===== src/rtl/servo_pwm_decoder_if.sv =====
// ============================================================================
// Module   : servo_pwm_decoder_if
// Purpose  : Groups the PWM input pin and the decoded duty outputs of
//            servo_pwm_decoder into a single bundle.
// Signals  : pwm_in      - raw servo PWM line (asynchronous to the clock)
//            duty_cycle  - last decoded 8-bit duty code
//            duty_valid  - one-cycle strobe, duty_cycle was just loaded
//            pulse_err   - one-cycle strobe, a pulse was rejected
//            signal_lost - level, no frame seen within the timeout window
// Modports : slave  - the decoder (samples pwm_in, drives the results)
//            master - the environment (drives pwm_in, consumes the results)
// Revision : 1.0 - initial release
// ============================================================================
`default_nettype none

interface servo_pwm_decoder_if;
   logic       pwm_in;
   logic [7:0] duty_cycle;
   logic       duty_valid;
   logic       pulse_err;
   logic       signal_lost;

   modport slave (
      input  pwm_in,
      output duty_cycle,
      output duty_valid,
      output pulse_err,
      output signal_lost
   );

   modport master (
      output pwm_in,
      input  duty_cycle,
      input  duty_valid,
      input  pulse_err,
      input  signal_lost
   );
endinterface

`default_nettype wire


===== src/rtl/servo_pwm_decoder.sv =====
// ============================================================================
// Module   : servo_pwm_decoder
// Purpose  : Measures the high time of a servo/RC PWM frame and converts it
//            back to the 8-bit duty code of the matching generator. Pulses
//            that are too short or too long are rejected with pulse_err, and
//            signal_lost reports the absence of frames.
// Ports    : Main_clock - system clock, in_freq MHz
//            reset      - asynchronous, active-low reset
//            bus        - servo_pwm_decoder_if.slave (pwm_in in; duty_cycle,
//                         duty_valid, pulse_err, signal_lost out)
// Option   : SERVO_FAILSAFE_EN - when defined, duty_cycle is forced to
//            FAILSAFE_DUTY (with one duty_valid strobe) when the signal is
//            lost; otherwise the last decoded value is kept.
// Revision : 1.0 - initial release
// ============================================================================
`default_nettype none

module servo_pwm_decoder #(
   parameter int in_freq       = 50,    // clock frequency, MHz
   parameter int out_freq      = 50,    // nominal frame rate, Hz
   parameter int min_us        = 1000,  // pulse width for duty 0
   parameter int max_us        = 2000,  // pulse width for full scale
   parameter int FAILSAFE_DUTY = 128    // duty forced on signal loss
) (
   input  wire logic            Main_clock,
   input  wire logic            reset,
   servo_pwm_decoder_if.slave   bus
);

   // ------------------------------------------------------------------------
   // Derived constants (integer arithmetic, elaboration time only)
   // ------------------------------------------------------------------------
   localparam int MIN_CLKS  = in_freq * min_us;
   localparam int STEP_CLKS = in_freq * (max_us - min_us) / 256;
   localparam int ERR_LO    = in_freq * min_us / 2;
   localparam int ERR_HI    = in_freq * (max_us + 500);
   localparam int TIMEOUT   = 2 * in_freq * 1000000 / out_freq;

   localparam int HCW = $clog2(ERR_HI + 1);
   localparam int TCW = $clog2(TIMEOUT + 1);
   localparam int PSW = (STEP_CLKS > 1) ? $clog2(STEP_CLKS) : 1;

   localparam logic [HCW-1:0] MIN_H     = HCW'(MIN_CLKS);
   localparam logic [HCW-1:0] ERR_LO_H  = HCW'(ERR_LO);
   localparam logic [HCW-1:0] ERR_HI_M1 = HCW'(ERR_HI - 1);
   localparam logic [PSW-1:0] STEP_LAST = PSW'(STEP_CLKS - 1);
   localparam logic [TCW-1:0] TMO_MAX   = TCW'(TIMEOUT);
   localparam logic [TCW-1:0] TMO_M1    = TCW'(TIMEOUT - 1);
   localparam logic [7:0]     FS_CODE   = 8'(FAILSAFE_DUTY);

`ifdef SERVO_FAILSAFE_EN
   localparam bit FAILSAFE = 1'b1;
`else
   localparam bit FAILSAFE = 1'b0;
`endif

   typedef enum logic [1:0] {
      IDLE  = 2'd0,
      ARMED = 2'd1,
      HIGH  = 2'd2,
      EVAL  = 2'd3
   } state_t;

   // ------------------------------------------------------------------------
   // Input synchronizer and edge detector
   // ------------------------------------------------------------------------
   // The chain resets to 1 so a line that is already high when reset is
   // released never shows up as a rising edge; decoding then waits in IDLE
   // for a genuine low level.
   logic sync1;
   logic sync2;
   logic sync_d;
   logic rise;
   logic fall;

   always_ff @(posedge Main_clock or negedge reset) begin
      if (!reset) begin
         sync1  <= 1'b1;
         sync2  <= 1'b1;
         sync_d <= 1'b1;
      end else begin
         sync1  <= bus.pwm_in;
         sync2  <= sync1;
         sync_d <= sync2;
      end
   end

   // Both terms come straight from flops, so the edge strobes are glitch-free.
   assign rise = sync2 & ~sync_d;
   assign fall = ~sync2 & sync_d;

   // ------------------------------------------------------------------------
   // Decoder FSM, counters and registered outputs
   // ------------------------------------------------------------------------
   state_t         state;
   logic [HCW-1:0] hcnt;        // high time in clocks
   logic [PSW-1:0] presc;       // clocks within the current duty step
   logic [7:0]     code;        // running duty code for the current pulse
   logic [TCW-1:0] tcnt;        // clocks since the last rising edge
   logic [7:0]     duty_q;
   logic           valid_q;
   logic           err_q;
   logic           lost_q;
   logic           accept;
   logic           timeout_hit;

   assign accept = (state == EVAL) && (hcnt >= ERR_LO_H);

   // A falling edge (or an accepted pulse) in the same cycle as the timeout
   // takes priority, so signal_lost is not raised then.
   assign timeout_hit = (tcnt == TMO_M1) && !rise && !lost_q && !accept &&
                        !((state == HIGH) && fall);

   always_ff @(posedge Main_clock or negedge reset) begin
      if (!reset) begin
         state   <= IDLE;
         hcnt    <= '0;
         presc   <= '0;
         code    <= '0;
         tcnt    <= '0;
         duty_q  <= '0;
         valid_q <= 1'b0;
         err_q   <= 1'b0;
         lost_q  <= 1'b1;
      end else begin
         valid_q <= 1'b0;
         err_q   <= 1'b0;

         // Frame timeout runs in every state and saturates at TIMEOUT.
         if (rise)
            tcnt <= '0;
         else if (tcnt != TMO_MAX)
            tcnt <= tcnt + 1'b1;

         case (state)
            IDLE: begin
               if (!sync2)
                  state <= ARMED;
            end

            ARMED: begin
               if (rise) begin
                  state <= HIGH;
                  hcnt  <= '0;
                  presc <= '0;
                  code  <= '0;
               end
            end

            HIGH: begin
               hcnt <= hcnt + 1'b1;
               // Steps are only counted past the zero-duty width, so the
               // code equals (high_clks - MIN_CLKS) / STEP_CLKS.
               if (hcnt >= MIN_H) begin
                  if (presc == STEP_LAST) begin
                     presc <= '0;
                     if (code != 8'hFF)
                        code <= code + 8'd1;
                  end else begin
                     presc <= presc + 1'b1;
                  end
               end
               if (fall) begin
                  state <= EVAL;
               end else if (hcnt == ERR_HI_M1) begin
                  err_q <= 1'b1;
                  state <= IDLE;
               end
            end

            EVAL: begin
               if (accept) begin
                  duty_q  <= (hcnt < MIN_H) ? 8'd0 : code;
                  valid_q <= 1'b1;
                  lost_q  <= 1'b0;
               end else begin
                  err_q <= 1'b1;
               end
               state <= ARMED;
            end

            default: state <= IDLE;
         endcase

         if (timeout_hit) begin
            lost_q <= 1'b1;
            if (FAILSAFE) begin
               duty_q  <= FS_CODE;
               valid_q <= 1'b1;
            end
         end
      end
   end

   assign bus.duty_cycle  = duty_q;
   assign bus.duty_valid  = valid_q;
   assign bus.pulse_err   = err_q;
   assign bus.signal_lost = lost_q;

endmodule

`default_nettype wire


===== src/flat_wrapper.sv =====
// flat-port wrapper written by rule: the top's interface ports become plain ports
module servo_pwm_decoder_flat 
#(
   parameter int in_freq       = 50,                           
   parameter int out_freq      = 50,                             
   parameter int min_us        = 1000,                           
   parameter int max_us        = 2000,                               
   parameter int FAILSAFE_DUTY = 128                                 
)
  (Main_clock, reset, bus_pwm_in, bus_duty_cycle, bus_duty_valid, bus_pulse_err, bus_signal_lost);
  servo_pwm_decoder_if bus_i ();
  input  wire logic Main_clock;
  input  wire logic reset;
  input wire logic [$bits(bus_i.pwm_in)-1:0] bus_pwm_in;
  output wire logic [$bits(bus_i.duty_cycle)-1:0] bus_duty_cycle;
  output wire logic [$bits(bus_i.duty_valid)-1:0] bus_duty_valid;
  output wire logic [$bits(bus_i.pulse_err)-1:0] bus_pulse_err;
  output wire logic [$bits(bus_i.signal_lost)-1:0] bus_signal_lost;
  assign bus_i.pwm_in = bus_pwm_in;
  assign bus_duty_cycle = bus_i.duty_cycle;
  assign bus_duty_valid = bus_i.duty_valid;
  assign bus_pulse_err = bus_i.pulse_err;
  assign bus_signal_lost = bus_i.signal_lost;
  servo_pwm_decoder #(.in_freq(in_freq), .out_freq(out_freq), .min_us(min_us), .max_us(max_us), .FAILSAFE_DUTY(FAILSAFE_DUTY)) u_core (.Main_clock(Main_clock), .reset(reset), .bus(bus_i));
endmodule

===== config.mk =====
export PLATFORM = ihp-sg13g2
export DESIGN_NAME = servo_pwm_decoder_flat
export DESIGN_NICKNAME = d
export VERILOG_FILES = /design/src/rtl/servo_pwm_decoder_if.sv /design/src/rtl/servo_pwm_decoder.sv /design/src/flat_wrapper.sv
export SDC_FILE = /design/constraint.sdc
export NUM_CORES = 1
export LEC_CHECK = 0
export BUFFER_PORTS_ARGS = -buffer_cell sg13g2_buf_2
export CAP_MARGIN = 40
export CORE_MARGIN = 22
export CORE_UTILIZATION = 50
export DETAILED_ROUTE_END_ITERATION = 7
export PLACE_DENSITY = 0.72
export SLEW_MARGIN = 0
export SYNTH_ARGS = -nofsm -noshare
export SYNTH_HDL_FRONTEND = slang
export SYNTH_SLANG_ARGS = --single-unit
export TNS_END_PERCENT = 10

===== constraint.sdc =====
create_clock -name Main_clock -period 1.47 [get_ports Main_clock]
set_clock_uncertainty 0.2 [all_clocks]
set_input_delay 0 -clock Main_clock [delete_from_list [all_inputs] [get_ports Main_clock]]
set_output_delay 0 -clock Main_clock [all_outputs]
set_load 0.05 [all_outputs]

== After elaboration in Yosys (flattened, before gate mapping) ==
Cells that the tools add are included.
W data, S select, Z words.

* Add/subtract/negate cells: 4
* Magnitude comparators: 3
* Equal/unequal tests: 14
* Mux-type cells: 27
* Bitwise logic cells: 4
* Reduce and logical (&&, ||, !) cells: 21

{| class="wikitable"
|+ Operators by type and width
! operator !! count
|-
| $mux W8 || 7
|-
| $mux W21 || 2
|-
| $pmux W17 S2 || 1
|-
| $pmux W8 S2 || 2
|-
| $add A21 B1 Y21 const B || 1
|-
| $eq A21 B21 Y1 const B || 1
|-
| $ne A21 B21 Y1 const B || 1
|-
| $add A17 B1 Y17 const B || 1
|-
| $eq A17 B17 Y1 const B || 1
|-
| $ge A17 B15 Y1 const B || 1
|-
| $ge A17 B16 Y1 const B || 1
|-
| $lt A17 B16 Y1 const B || 1
|-
| $mux W17 || 1
|-
| $add A8 B1 Y8 const B || 2
|-
| $eq A8 B8 Y1 const B || 1
|-
| $mux W1 || 8
|-
| $mux W2 || 4
|-
| $ne A2 B2 Y1 const B || 4
|-
| $ne A8 B8 Y1 const B || 1
|-
| $pmux W2 S4 || 1
|-
| $reduce_bool A2 Y1 || 4
|-
| $logic_and A1 B1 Y1 || 6
|-
| $reduce_and A2 Y1 || 3
|-
| $reduce_and A3 Y1 || 2
|-
| other kinds (10) || 16
|}

* Bits in registers: 70
* Input bits: 3
* Output and inout port bits: 11
* Logic and storage cells: 85

== Depth between registers and ports, before layout ==
Gate-level depths: netlist (run 1).

* Depth in word-level cells: 9
* Gate-level depth with buffers: 7
* Gate-level depth less buffers: 5

== Worst setup path before layout (run 1) ==
No wires, ideal clock.

* Path type: register -> register
* Start point: register u_core.hcnt[8]
* End point: register u_core.code[6]
* Library setup time: 0.122 ns
* Arrival: 1.060 ns
* Required time: 1.148 ns
* Slack: 0.088 ns
* Cell stages (with the launch flop): 7
* Buffers on the path: 1
* Period minus slack after synthesis: 1.382 ns
* Cell sequence: dfrbpq_1 -> and2_1 -> nand3_1 -> a21o_1 -> buf_4 -> nor3_1 -> mux2_1

* Word-level cells in the longest chain between the ends: 3

{| class="wikitable"
|+ RTL lines
! what !! line !! RTL
|-
| start: declaration || servo_pwm_decoder.sv:96 || <nowiki>logic [HCW-1:0] hcnt;</nowiki>
|-
| start signal: assignment || servo_pwm_decoder.sv:151 || <nowiki>hcnt <= hcnt + 1'b1;</nowiki>
|-
| $ge A17 B16 Y1 || servo_pwm_decoder.sv:154 || <nowiki>if (hcnt >= MIN_H) begin</nowiki>
|-
| $ne A2 B2 Y1 (no source line) || n/a ||
|-
| $reduce_and A5 Y1 (no source line) || n/a ||
|-
| end signal: assignment || servo_pwm_decoder.sv:158 || <nowiki>code <= code + 8'd1;</nowiki>
|-
| end: declaration || servo_pwm_decoder.sv:98 || <nowiki>logic [7:0] code;</nowiki>
|}

No other way between the ends.
A chain may end at the register's enable or synchronous reset.

== Worst setup path in the final report (run 1) ==
* Start point: register u_core.hcnt[9]
* End point: register u_core.duty_q[1] (netlist: u_core.bus.duty_cycle[1])

* Word-level cells in the longest chain between the ends: 3
* Elaborated cells between the ends (all ways): 5
* Those cells by class: 2 x order compare; 1 x mux; 2 x reduce/logical

{| class="wikitable"
|+ RTL lines
! what !! line !! RTL
|-
| $ge A17 B15 Y1 || servo_pwm_decoder.sv:107 || <nowiki>assign accept = (state == EVAL) && (hcnt >= ERR_LO_H);</nowiki>
|-
| $logic_and A1 B1 Y1 || servo_pwm_decoder.sv:107 ||
|-
| $reduce_and A2 Y1 (no source line) || n/a ||
|-
| end signal: assignment || servo_pwm_decoder.sv:173 || <nowiki>duty_q <= (hcnt < MIN_H) ? 8'd0 : code;</nowiki>
|-
| end: declaration || servo_pwm_decoder.sv:100 || <nowiki>logic [7:0] duty_q;</nowiki>
|}

Parallel ways exist; a longest one is shown, timed or not.

==> impl_summary.log, run 1 <==
INFO  metric run_status = complete, but fails checks
INFO  metric violations = fanout limit
INFO  metric ant_nets_after_route = 0
INFO  metric dr_total_vias = around 3000
INFO  metric max_fanout_violation_count = 1
INFO  metric synthFlopType = sg13g2_dfrbpq_1
INFO  metric timing.critical_path.cells = or3_1 -> nor4_1 -> a221oi_1 -> nand2_1 -> buf_4 -> mux2_1
INFO  metric groute.usage.overall = 0.0605
INFO  metric worst_path_max_delay_cell = sg13g2_dfrbpq_1
INFO  metric setup_ws = approximately 0.06 ns
INFO  metric postLayoutCoreUtil = 0.583
INFO  metric number_of_sinks_driven_by_the_clock_tree = 70
INFO  metric gp_congestion = between 0.4 and 0.5
INFO  metric die_w = ~160 µm
INFO  metric netlist_top_cells_area = sg13g2_dfrbpq_1 52%, sg13g2_nor2_1 4.9%, sg13g2_o21ai_1 4.9%
INFO  metric synthesis.area_per_instance = ~17 µm²
INFO  metric clock_tree_from_tritoncts = done
INFO  metric maximum_number_of_buffers_from_clock_root_to_sink = 2
INFO  metric antenna_cells_inserted = 0
INFO  metric drc = 0
INFO  metric synthCells = 397
INFO  metric routed_wirelength = approximately 11000 µm
INFO  metric place.port_buffers = 13
INFO  metric worstPathArrival = about 1.4 ns
INFO  metric crit_path_max_fanout = 8
INFO  metric drive_above_1_share = 0.107
INFO  metric timing.critical_path.buf_inv = 1
INFO  metric site_rows = 30
INFO  metric cts.htree.levels = 4
INFO  metric drt-initial-drc-count = ~120
INFO  metric maximum_number_of_pins_on_one_net_before_global_route_repair = 17
INFO  metric setup_viol = 0
INFO  metric setup.worst_path.start = u_core.hcnt[9]
INFO  metric final_period_minus_worst_setup_slack = about 1.4 ns
INFO  metric die_area = 0.0254 mm²
INFO  metric initial_utilization = 0.509
INFO  metric antenna_found_initial = 0
INFO  metric endpoint_kind = flip-flop
INFO  metric rsz0062_at_grt = yes
INFO  metric cts.reportedPaths.clkPinSlew = about 0.03 ns
INFO  metric reg2reg_slack = between 0.05 and 0.06 ns
INFO  metric final_max_slew_viols = 0
INFO  metric netlist_area = approximately 0.0067 mm²
INFO  metric critPathCapture = u_core.bus.duty_cycle[1]
INFO  metric detailed_place_hpwl = just under 8000 µm
INFO  metric dp_worst_setup_slack = around 0.023 ns
INFO  metric total_power = roughly 4.3 mW
INFO  metric regToRegStartpoint = u_core.hcnt[9]
INFO  metric mappedNetlistNets = 400
INFO  metric r2r.worst_path.cells = 6
INFO  metric first_pass_iters = 4
INFO  metric num_io_pins = 14
INFO  metric timing.final.hold_violations = 0
INFO  metric min-delay-path-class = reg -> reg
INFO  metric area_growth = 14.5%
INFO  metric clkLatencyLatePin = ~0.33 ns
INFO  metric ir_drop = around 0.0057 V
INFO  metric final.period_utilization = 0.960
INFO  metric dieHeight = 159 µm
INFO  metric cts_made_buffers = 17
INFO  metric yosysUniqueCellTypes = 35
INFO  metric timing.critical_path.slowest_cell_delay = 0.21 ns
INFO  metric static-leakage-power = approximately 380 nW
INFO  metric num-fill-cells = a little under 700
INFO  metric cts-root-buf = sg13g2_buf_4
INFO  metric max_cap_viols = 0
INFO  metric grt.overflow.total = 0
INFO  metric pwr_density_cell = ~560 mW/mm²
INFO  metric grt_first_pass_wirelength = around 18000 µm
INFO  metric max_slew_margin = 0.884
INFO  metric critical_path_required = around 1.5 ns
INFO  metric mean_routed_wirelength_per_cell = around 22 µm
INFO  metric critPathLaunchType = flip-flop
INFO  metric synth_top_cell_by_area = sg13g2_dfrbpq_1
INFO  metric whs = 0.0491 ns
INFO  metric nWellTaps = 0
INFO  metric r2r_end = u_core.bus.duty_cycle[1]
INFO  metric actual_transition_at_the_worst_max_transition_pin = 0.290 ns
INFO  metric critical_path.top_delay_family = simple AND/OR/NAND/NOR gates
INFO  metric fmaxAchievable = just over 0.7 GHz
INFO  metric yosysSeqAreaShare = 0.515
INFO  metric routed_via_density = between 6 and 7
INFO  metric netlist.area_leader.share = 0.515
INFO  metric crit_cells = 6
INFO  metric core-area = 0.0131 mm²
INFO  metric yosys_warnings = 1
INFO  metric timing_worst_setup_path_type = reg -> reg
INFO  metric nets = between 400 and 500
INFO  metric first_global_vias = roughly 3100
INFO  metric synth-seq-cells = 70
synth_stat cells, drive strengths merged (5+ instances only):
master and instances:
mux2 15, nand2b 9, xnor2 7, o21ai 36
nand4 20, a21o 5, nor3 7, xor2 13
dfrbpq 70, nand2 27, a21oi 17, nor4 11
buf 15, and2 21, inv 20, nand3 26
nor2 45, or2 5, and3 6, or3 6
cell usage in the layout, fill, tap and decap left out, types with 4 or more instances in the layout:
cell,instances
sg13g2_nand3b_1,4
sg13g2_xnor2_1,7
sg13g2_dfrbpq_1,69
sg13g2_dlygate4sd3_1,4
sg13g2_nand4_1,20
sg13g2_a21oi_1,15
sg13g2_nand2b_1,8
sg13g2_mux2_1,15
sg13g2_xor2_1,13
sg13g2_nor4_1,9
sg13g2_inv_1,29
sg13g2_nand2_1,27
sg13g2_a21o_1,4
sg13g2_buf_1,49
sg13g2_and4_1,4
sg13g2_nor3_1,7
sg13g2_nand3_1,26
sg13g2_or3_1,5
sg13g2_or2_1,5
sg13g2_and3_1,6
sg13g2_o21ai_1,36
sg13g2_and2_1,21
sg13g2_buf_2,22
sg13g2_buf_8,16
sg13g2_nor2_1,44
routing by layer:
layer	global-route usage	wire, µm
Metal2	0.158	5780
Metal3	0.0923	4540
Metal5	0	0
Metal4	0	312
power by group:
part           internal (mW)  switching [mW]  total, mW
logic                 0.0812           0.140      0.221
registers               2.67          0.0324       2.70
clock network          0.839           0.520       1.36
repair_timing:
item | CTS | global route
setup buffers | 0 | 2
endpoints found under the setup margin | 0 | 23
hold buffers | 4 | 0
gates resized for setup | 0 | 5
hold endpoints to repair | 26 | 0
worst min path at each step:
| stage | startpoint | to | depth (start not counted) |
|---|---|---|---|
| detailed placement | bus_pwm_in | u_core.sync1 | 2 |
| global placement | bus_pwm_in | u_core.sync1 | 2 |
| floorplan | bus_pwm_in | u_core.sync1 | 1 |
| CTS | reset | u_core.bus.duty_valid | 2 |
| global route | reset | u_core.bus.duty_cycle[4] | 2 |
| finish | u_core.sync2 | u_core.sync_d | 0 |
registers in the layout, indices dropped and copies added (netlist names):
register                count
u_core.code                 8
u_core.bus.duty_valid       1
u_core.sync_d               1
u_core.hcnt                17
u_core.bus.pulse_err        1
u_core.state                2
u_core.sync2                1
u_core.presc                8
u_core.bus.signal_lost      1
u_core.bus.duty_cycle       8
u_core.tcnt                21
u_core.sync1                1
cell type report:
type / count / area, µm² / share of cell area
clock buffer: 17 / 392 / 0.0514
multi-input combinational: 292 / 2980 / 0.391
clock inverter: 10 / 54.4 / 0.00714
sequential: 70 / 3430 / 0.450
timing repair buffer: 77 / 650 / 0.0853
inverter: 20 / 111 / 0.0145
cell families (layout without fill, tap and decap cells):
family	after synthesis	count (layout)	share of synthesized area
multiplexers	15	15	0.0409
flip-flops	70	70	0.515
AND/OR/NAND/NOR	196	196	0.274
buffers and inverters	35	124	0.0376
AO/OA/AOI/OAI	61	61	0.0889
XOR/XNOR	20	20	0.0436
metrics by stage:
stage / setup TNS [ns] / area (µm²) / std cells
final: 0 / 7620 / 486
after global routing: -0.139 / 7620 / 486
after CTS: 0 / 7590 / 484
after detailed placement: 0 / 7080 / 453
after global placement: 0 / 7080 / 453
after floorplan: 0 / 6660 / 397
Note: power is estimated with default switching activity, not from simulation.
==> run 2, diff against run 1 <==
--- a/config.mk
+++ b/config.mk
@@ -8,9 +8,8 @@
 export BUFFER_PORTS_ARGS = -buffer_cell sg13g2_buf_2
 export CAP_MARGIN = 40
 export CORE_MARGIN = 22
-export CORE_UTILIZATION = 50
+export CORE_UTILIZATION = 35
 export DETAILED_ROUTE_END_ITERATION = 7
-export PLACE_DENSITY = 0.72
 export SLEW_MARGIN = 0
 export SYNTH_ARGS = -nofsm -noshare
 export SYNTH_HDL_FRONTEND = slang
==> impl_summary.log, run 2 (same netlist as run 1, synthesis figures left out) <==
INFO  metric run_status = complete, but fails checks
INFO  metric violations = fanout limit
INFO  metric setup_viol = 0
INFO  metric ir_drop = 0.00630 V
INFO  metric worstPathArrival = 1.43 ns
INFO  metric first_pass_iters = 4
INFO  metric r2r.worst_path.cells = 6
INFO  metric max_fanout_violation_count = 1
INFO  metric dp_worst_setup_slack = just over 0.07 ns
INFO  metric actual_transition_at_the_worst_max_transition_pin = 0.251 ns
INFO  metric rsz0062_at_grt = yes
INFO  metric cts.htree.levels = 4
INFO  metric number_of_sinks_driven_by_the_clock_tree = 70
INFO  metric setup.worst_path.start = u_core.hcnt[10]
INFO  metric drt-initial-drc-count = ~130
INFO  metric first_global_vias = 3023
INFO  metric setup_ws = 0.0728 ns
INFO  metric hp-start = u_core.sync2
INFO  metric clkLatencyLatePin = between 0.3 and 0.4 ns
INFO  metric timing_worst_setup_path_type = reg -> reg
INFO  metric fmaxAchievable = about 0.7 GHz
INFO  metric antenna_cells_inserted = 0
INFO  metric cts.reportedPaths.clkPinSlew = 0.03 ns
INFO  metric place.port_buffers = 13
INFO  metric initial_utilization = 0.355
INFO  metric tns = 0 ns
INFO  metric maximum_number_of_pins_on_one_net_before_global_route_repair = 17
INFO  metric num-fill-cells = 1152
INFO  metric dieHeight = ~180 µm
INFO  metric routed_via_density = 6.15
INFO  metric pwr_density_cell = roughly 560 mW/mm²
INFO  metric grt.overflow.total = 0
INFO  metric timing.hold.worst_path_depth = 0
INFO  metric timing.final.hold_violations = 0
INFO  metric antenna_found_initial = 0
INFO  metric mean_routed_wirelength_per_cell = 22.1 µm
INFO  metric num_io_pins = 14
INFO  metric core-area = around 0.019 mm²
INFO  metric critical_path_required = 1.50 ns
INFO  metric drive_above_1_share = 0.105
INFO  metric min-delay-path-class = reg -> reg
INFO  metric nets = between 400 and 500
INFO  metric site_rows = 36
INFO  metric area_growth = 15.6%
INFO  metric routed_wirelength = around 11000 µm
INFO  metric groute.usage.overall = 0.0462
INFO  metric final.period_utilization = 0.951
INFO  metric endpoint_kind = flip-flop
INFO  metric detailed_place_hpwl = 8100 µm
INFO  metric grt_first_pass_wirelength = ~18000 µm
INFO  metric ant_nets_after_route = 0
INFO  metric largest-register = u_core.tcnt
INFO  metric final_period_minus_worst_setup_slack = roughly 1.4 ns
INFO  metric max_cap_viols = 0
INFO  metric die_area = between 0.03 and 0.04 mm²
INFO  metric crit_path_max_fanout = 4
INFO  metric largest_reg_flops = 21
INFO  metric top_regs = u_core.tcnt: 21 flops, u_core.hcnt: 17 flops
INFO  metric die_w = 182 µm
INFO  metric layout_commonest_cell = sg13g2_dfrbpq_1
INFO  metric final_max_slew_viols = 0
INFO  metric cts-root-buf = sg13g2_buf_4
INFO  metric critPathLaunchType = flip-flop
INFO  metric static-leakage-power = 728 nW
INFO  metric nWellTaps = 0
INFO  metric gp_congestion = between 0.4 and 0.5
INFO  metric most-common-layout-cells = 70 x sg13g2_dfrbpq_1, 50 x sg13g2_buf_1, 44 x sg13g2_nor2_1
INFO  metric regToRegStartpoint = u_core.hcnt[10]
INFO  metric clock_tree_from_tritoncts = done
INFO  metric cts_made_buffers = 17
INFO  metric dr_total_vias = about 3000
INFO  metric maximum_number_of_buffers_from_clock_root_to_sink = 2
INFO  metric max_slew_margin = 0.900
INFO  metric drc = 0
## run 2: where the power goes
group          internal, mW  total (mW)  switching (mW)
Combinational        0.0783       0.217           0.138
Clock                 0.841        1.37           0.526
Sequential             2.67        2.71          0.0391
Total                  3.59        4.29           0.704
## run 2: routing by layer
layer	up-vias	GRT usage	wire length, µm
Metal1	1618	-	-
Metal4	0	0	152
Metal3	41	0.0706	4560
Metal5	-	0	0
Metal2	1337	0.120	6050
## run 2: worst max-delay path: stages, from the launching register on
cell and delay [ns]:
sg13g2_dfrbpq_1 0.20, sg13g2_buf_1 0.12, sg13g2_nand4_1 0.19, sg13g2_nor4_2 0.18
sg13g2_nand4_1 0.19, sg13g2_mux2_1 0.18, sg13g2_inv_2 0.03
## run 2: final cells by class
class	count	area, µm²	area share
clock buffers	17	392	0.0510
inverters	20	111	0.0144
clock inverters	10	54.4	0.00708
flip-flops and latches	70	3430	0.446
multi-input cells	292	2990	0.389
repair buffers	78	715	0.0929
## run 2: worst paths after layout
kind,endpoint,slack (ns)
setup reg to reg,u_core.hcnt[16],0.07
min in group asynchronous,u_core.hcnt[7],0.08
max in group asynchronous,u_core.state[1],0.58
setup / recovery,u_core.hcnt[16],0.07
hold reg to reg,u_core.sync_d,0.05
hold / removal,u_core.sync_d,0.05
## run 2: stage by stage
| stage | hold WS, ns | utilization | area, µm² | std cells | total power [mW] |
|---|---|---|---|---|---|
| final | 0.0528 | 0.410 | 7690 | 487 | 4.29 |
| after global routing | 0.0739 | 0.410 | 7690 | 487 | 4.43 |
| after CTS | 0.0531 | 0.408 | 7650 | 486 | 4.32 |
| after detailed placement | -0.0847 | 0.381 | 7140 | 455 | 2.94 |
| after global placement | -0.0857 | 0.381 | 7140 | 455 | 2.93 |
| after floorplan | -0.149 | - | 6660 | 397 | 2.84 |
## run 2: timing repair
item,4_1_cts,5_1_grt
hold buffers,4,0
hold endpoints to repair,40,0
gates resized for setup,0,6
setup buffers,0,1
setup endpoints to repair,0,19
==> run 3, diff against run 2 <==
--- a/config.mk
+++ b/config.mk
@@ -10,6 +10,8 @@
 export CORE_MARGIN = 22
 export CORE_UTILIZATION = 35
 export DETAILED_ROUTE_END_ITERATION = 7
+export MAX_ROUTING_LAYER = Metal4
+export SETUP_SLACK_MARGIN = 0.05
 export SLEW_MARGIN = 0
 export SYNTH_ARGS = -nofsm -noshare
 export SYNTH_HDL_FRONTEND = slang
==> constraint.sdc (replaced) <==
create_clock -name Main_clock -period 1.4 [get_ports Main_clock]
set_clock_uncertainty 0.2 [all_clocks]
set_input_delay 0 -clock Main_clock [delete_from_list [all_inputs] [get_ports Main_clock]]
set_output_delay 0 -clock Main_clock [all_outputs]
set_load 0.05 [all_outputs]
==> impl_summary.log, run 3 (same netlist as run 1, synthesis figures left out) <==
INFO  metric nWellTaps = 0
INFO  metric cts_made_buffers = 17
INFO  metric ant_nets_after_route = 0
INFO  metric dpl_cell_area = 0.00726 mm²
INFO  metric layout_commonest_cell = sg13g2_buf_1
INFO  metric final_max_slew_viols = 0
INFO  metric die_w = about 180 µm
INFO  metric grt.overflow.total = 0
INFO  metric max_fanout_violation_count = 1
INFO  metric routed_wirelength = approximately 11000 µm
INFO  metric cts.htree.levels = 4
INFO  metric die_area = ~0.033 mm²
INFO  metric num-fill-cells = approximately 1200
INFO  metric core-area = 0.0187 mm²
INFO  metric ir_drop = 0.00603 V
INFO  metric min-delay-path-class = in -> async
INFO  metric crit_path_max_fanout = 5
INFO  metric cts-root-buf = sg13g2_buf_4
INFO  metric worstPathArrival = around 1.4 ns
INFO  metric maximum_number_of_pins_on_one_net_before_global_route_repair = 17
INFO  metric place.port_buffers = 13
INFO  metric first_global_vias = between 3000 and 4000
INFO  metric most-common-layout-cells = 75 x sg13g2_buf_1, 60 x sg13g2_dfrbpq_1, 44 x sg13g2_nor2_1
INFO  metric actual_transition_at_the_worst_max_transition_pin = 0.249 ns
INFO  metric largest-register = u_core.tcnt
INFO  metric first_pass_iters = 4
INFO  metric violations = fanout limit
INFO  metric timing.critical_path.buf_inv = 1
INFO  metric gp_congestion = 0.602
INFO  metric r2r_end = u_core.hcnt[15]
INFO  metric clkLatencyLatePin = 0.34 ns
INFO  metric routed_via_density = between 6 and 7
INFO  metric cts.reportedPaths.clkPinSlew = ~0.040 ns
INFO  metric reg2reg_slack = between 0.03 and 0.04 ns
INFO  metric timing_worst_setup_path_type = reg -> reg
INFO  metric critPathLaunchType = flip-flop
INFO  metric endpoint_kind = flip-flop
INFO  metric maximum_number_of_buffers_from_clock_root_to_sink = 2
INFO  metric detailed_place_hpwl = a little over 8000 µm
INFO  metric critical_path_required = 1.42 ns
INFO  metric groute.usage.overall = 0.0673
INFO  metric grt_first_pass_wirelength = between 15000 and 20000 µm
INFO  metric clock_tree_from_tritoncts = done
INFO  metric site_rows = 36
INFO  metric number_of_sinks_driven_by_the_clock_tree = 70
INFO  metric run_status = complete, but fails checks
INFO  metric top_regs = u_core.tcnt: 21 flops, u_core.hcnt: 17 flops
INFO  metric antenna_cells_inserted = 0
INFO  metric regToRegStartpoint = u_core.hcnt[11]
INFO  metric critical_path.top_delay_family = simple AND/OR/NAND/NOR gates
INFO  metric antenna_found_initial = 0
INFO  metric final_period_minus_worst_setup_slack = 1.37 ns
INFO  metric nets = roughly 520
INFO  metric area_growth = 21.5%
INFO  metric multi_input_area = between 0.003 and 0.004 mm²
INFO  metric dieHeight = ~180 µm
INFO  metric static-leakage-power = roughly 700 nW
INFO  metric total_power = 4.58 mW
INFO  metric setup_viol = 0
INFO  metric finalInstanceArea = between 0.008 and 0.009 mm²
INFO  metric metal3WireLength = 4670 µm
INFO  metric rsz0062_at_grt = yes
INFO  metric timing.critical_path.cells = nand4_1 -> nor4_2 -> buf_2 -> nand4_1 -> xor2_1 -> nor2_1
INFO  metric drc = 0
INFO  metric num_io_pins = 14
INFO  metric timing.final.hold_violations = 0
INFO  metric dr_total_vias = 3212
INFO  metric drt-initial-drc-count = around 180
INFO  metric drive_above_1_share = 0.164
INFO  metric largest_reg_flops = 21
INFO  metric wirelength_metal2 = 6260 µm
INFO  metric crit_path_frequent_cell = sg13g2_nand4_1
INFO  metric wl_metal4 = between 500 and 600 µm
INFO  metric initial_utilization = 0.355
INFO  metric final.period_utilization = 0.977
INFO  metric r2r.worst_path.cells = 6
INFO  metric timing.critical_path.slowest_cell_delay = 0.23 ns
INFO  metric max_cap_viols = 0
INFO  metric max_slew_margin = 0.901
INFO  metric worst_path_max_delay_cell = sg13g2_dfrbpq_1
INFO  metric mean_routed_wirelength_per_cell = 21.8 µm
INFO  metric layout.area.seq = roughly 0.0034 mm²
INFO  metric pwr_density_cell = about 570 mW/mm²
INFO  metric fmaxAchievable = 0.731 GHz
-- run 3: cell types whose count changed in the layout (fill, tap and decap cells not counted), moves of 2 or more --
cell	previous run	this run
sg13g2_buf_1	50	75
sg13g2_buf_2	18	32
sg13g2_dfrbpq_1	70	60
sg13g2_dfrbpq_2	0	10
sg13g2_nor3_1	7	3
sg13g2_nor3_2	0	4
sg13g2_nor4_1	8	5
sg13g2_nor4_2	3	6
sg13g2_buf_4	3	1
sg13g2_nand2_1	27	25
sg13g2_nand2_2	0	2
-- run 3: how the worst max path moves through the flow --
stage / start / endpoint / slack [ns] / cells after the start
3_5_place_dp: u_core.hcnt[10] / u_core.bus.duty_cycle[3] / 0.004 / 6
6_report: u_core.hcnt[11] / u_core.hcnt[15] / 0.03 / 6
3_3_place_gp: u_core.presc[7] / u_core.code[2] / 0.03 / 5
2_1_floorplan: u_core.tcnt[0] / u_core.tcnt[17] / 0.05 / 7
5_1_grt: u_core.code[3] / u_core.code[2] / -0.05 / 4
4_1_cts: u_core.tcnt[6] / u_core.tcnt[14] / 0.02 / 6
-- run 3: report_power, final --
| part | internal [mW] | switching (mW) |
|---|---|---|
| logic | 0.101 | 0.164 |
| registers | 2.80 | 0.0231 |
| clock network | 0.914 | 0.570 |
| total | 3.82 | 0.758 |
-- run 3: per-stage QoR --
stage | worst slack, ns | std cells | util | hold WS [ns] | TNS [ns]
after detailed placement | 0.00388 | 470 | 0.387 | -0.0865 | 0
final | 0.0315 | 525 | 0.431 | 0.0782 | 0
after CTS | 0.0217 | 514 | 0.421 | 0.0753 | 0
after floorplan | 0.0453 | 397 | - | -0.149 | 0
after global routing | -0.0515 | 525 | 0.431 | 0.0718 | -0.273
after global placement | 0.0267 | 470 | 0.387 | -0.0866 | 0
-- run 3: area by class of cell --
class	instances	area share
clock buffer	21	0.0521
clock inverter	10	0.00673
inverter	20	0.0137
multi-input combinational	292	0.379
sequential	70	0.426
timing repair buffer	112	0.122
-- run 3: what timing repair did --
| item | CTS | global route |
|---|---|---|
| endpoints found under the hold margin | 36 | 0 |
| pin swaps | 7 | 22 |
| gates resized for setup | 8 | 23 |
| setup buffers | 9 | 12 |
| endpoints found under the setup margin | 28 | 50 |
| hold buffers | 4 | 0 |
-- run 3: worst reg2reg max path, stage by stage (launching register included) --
cell	delay, ns
sg13g2_dfrbpq_1	0.23
sg13g2_nand4_1	0.20
sg13g2_nor4_2	0.16
sg13g2_buf_2	0.14
sg13g2_nand4_1	0.14
sg13g2_xor2_1	0.12
sg13g2_nor2_1	0.06
-- run 3: per-layer routing --
metal | vias to the layer above | track usage | part of all wire
Metal1 | 1684 | - | -
Metal2 | 1430 | 0.129 | 0.55
Metal3 | 98 | 0.0703 | 0.41
Metal4 | 0 | 0.00177 | 0.045
Metal5 | - | - | 0
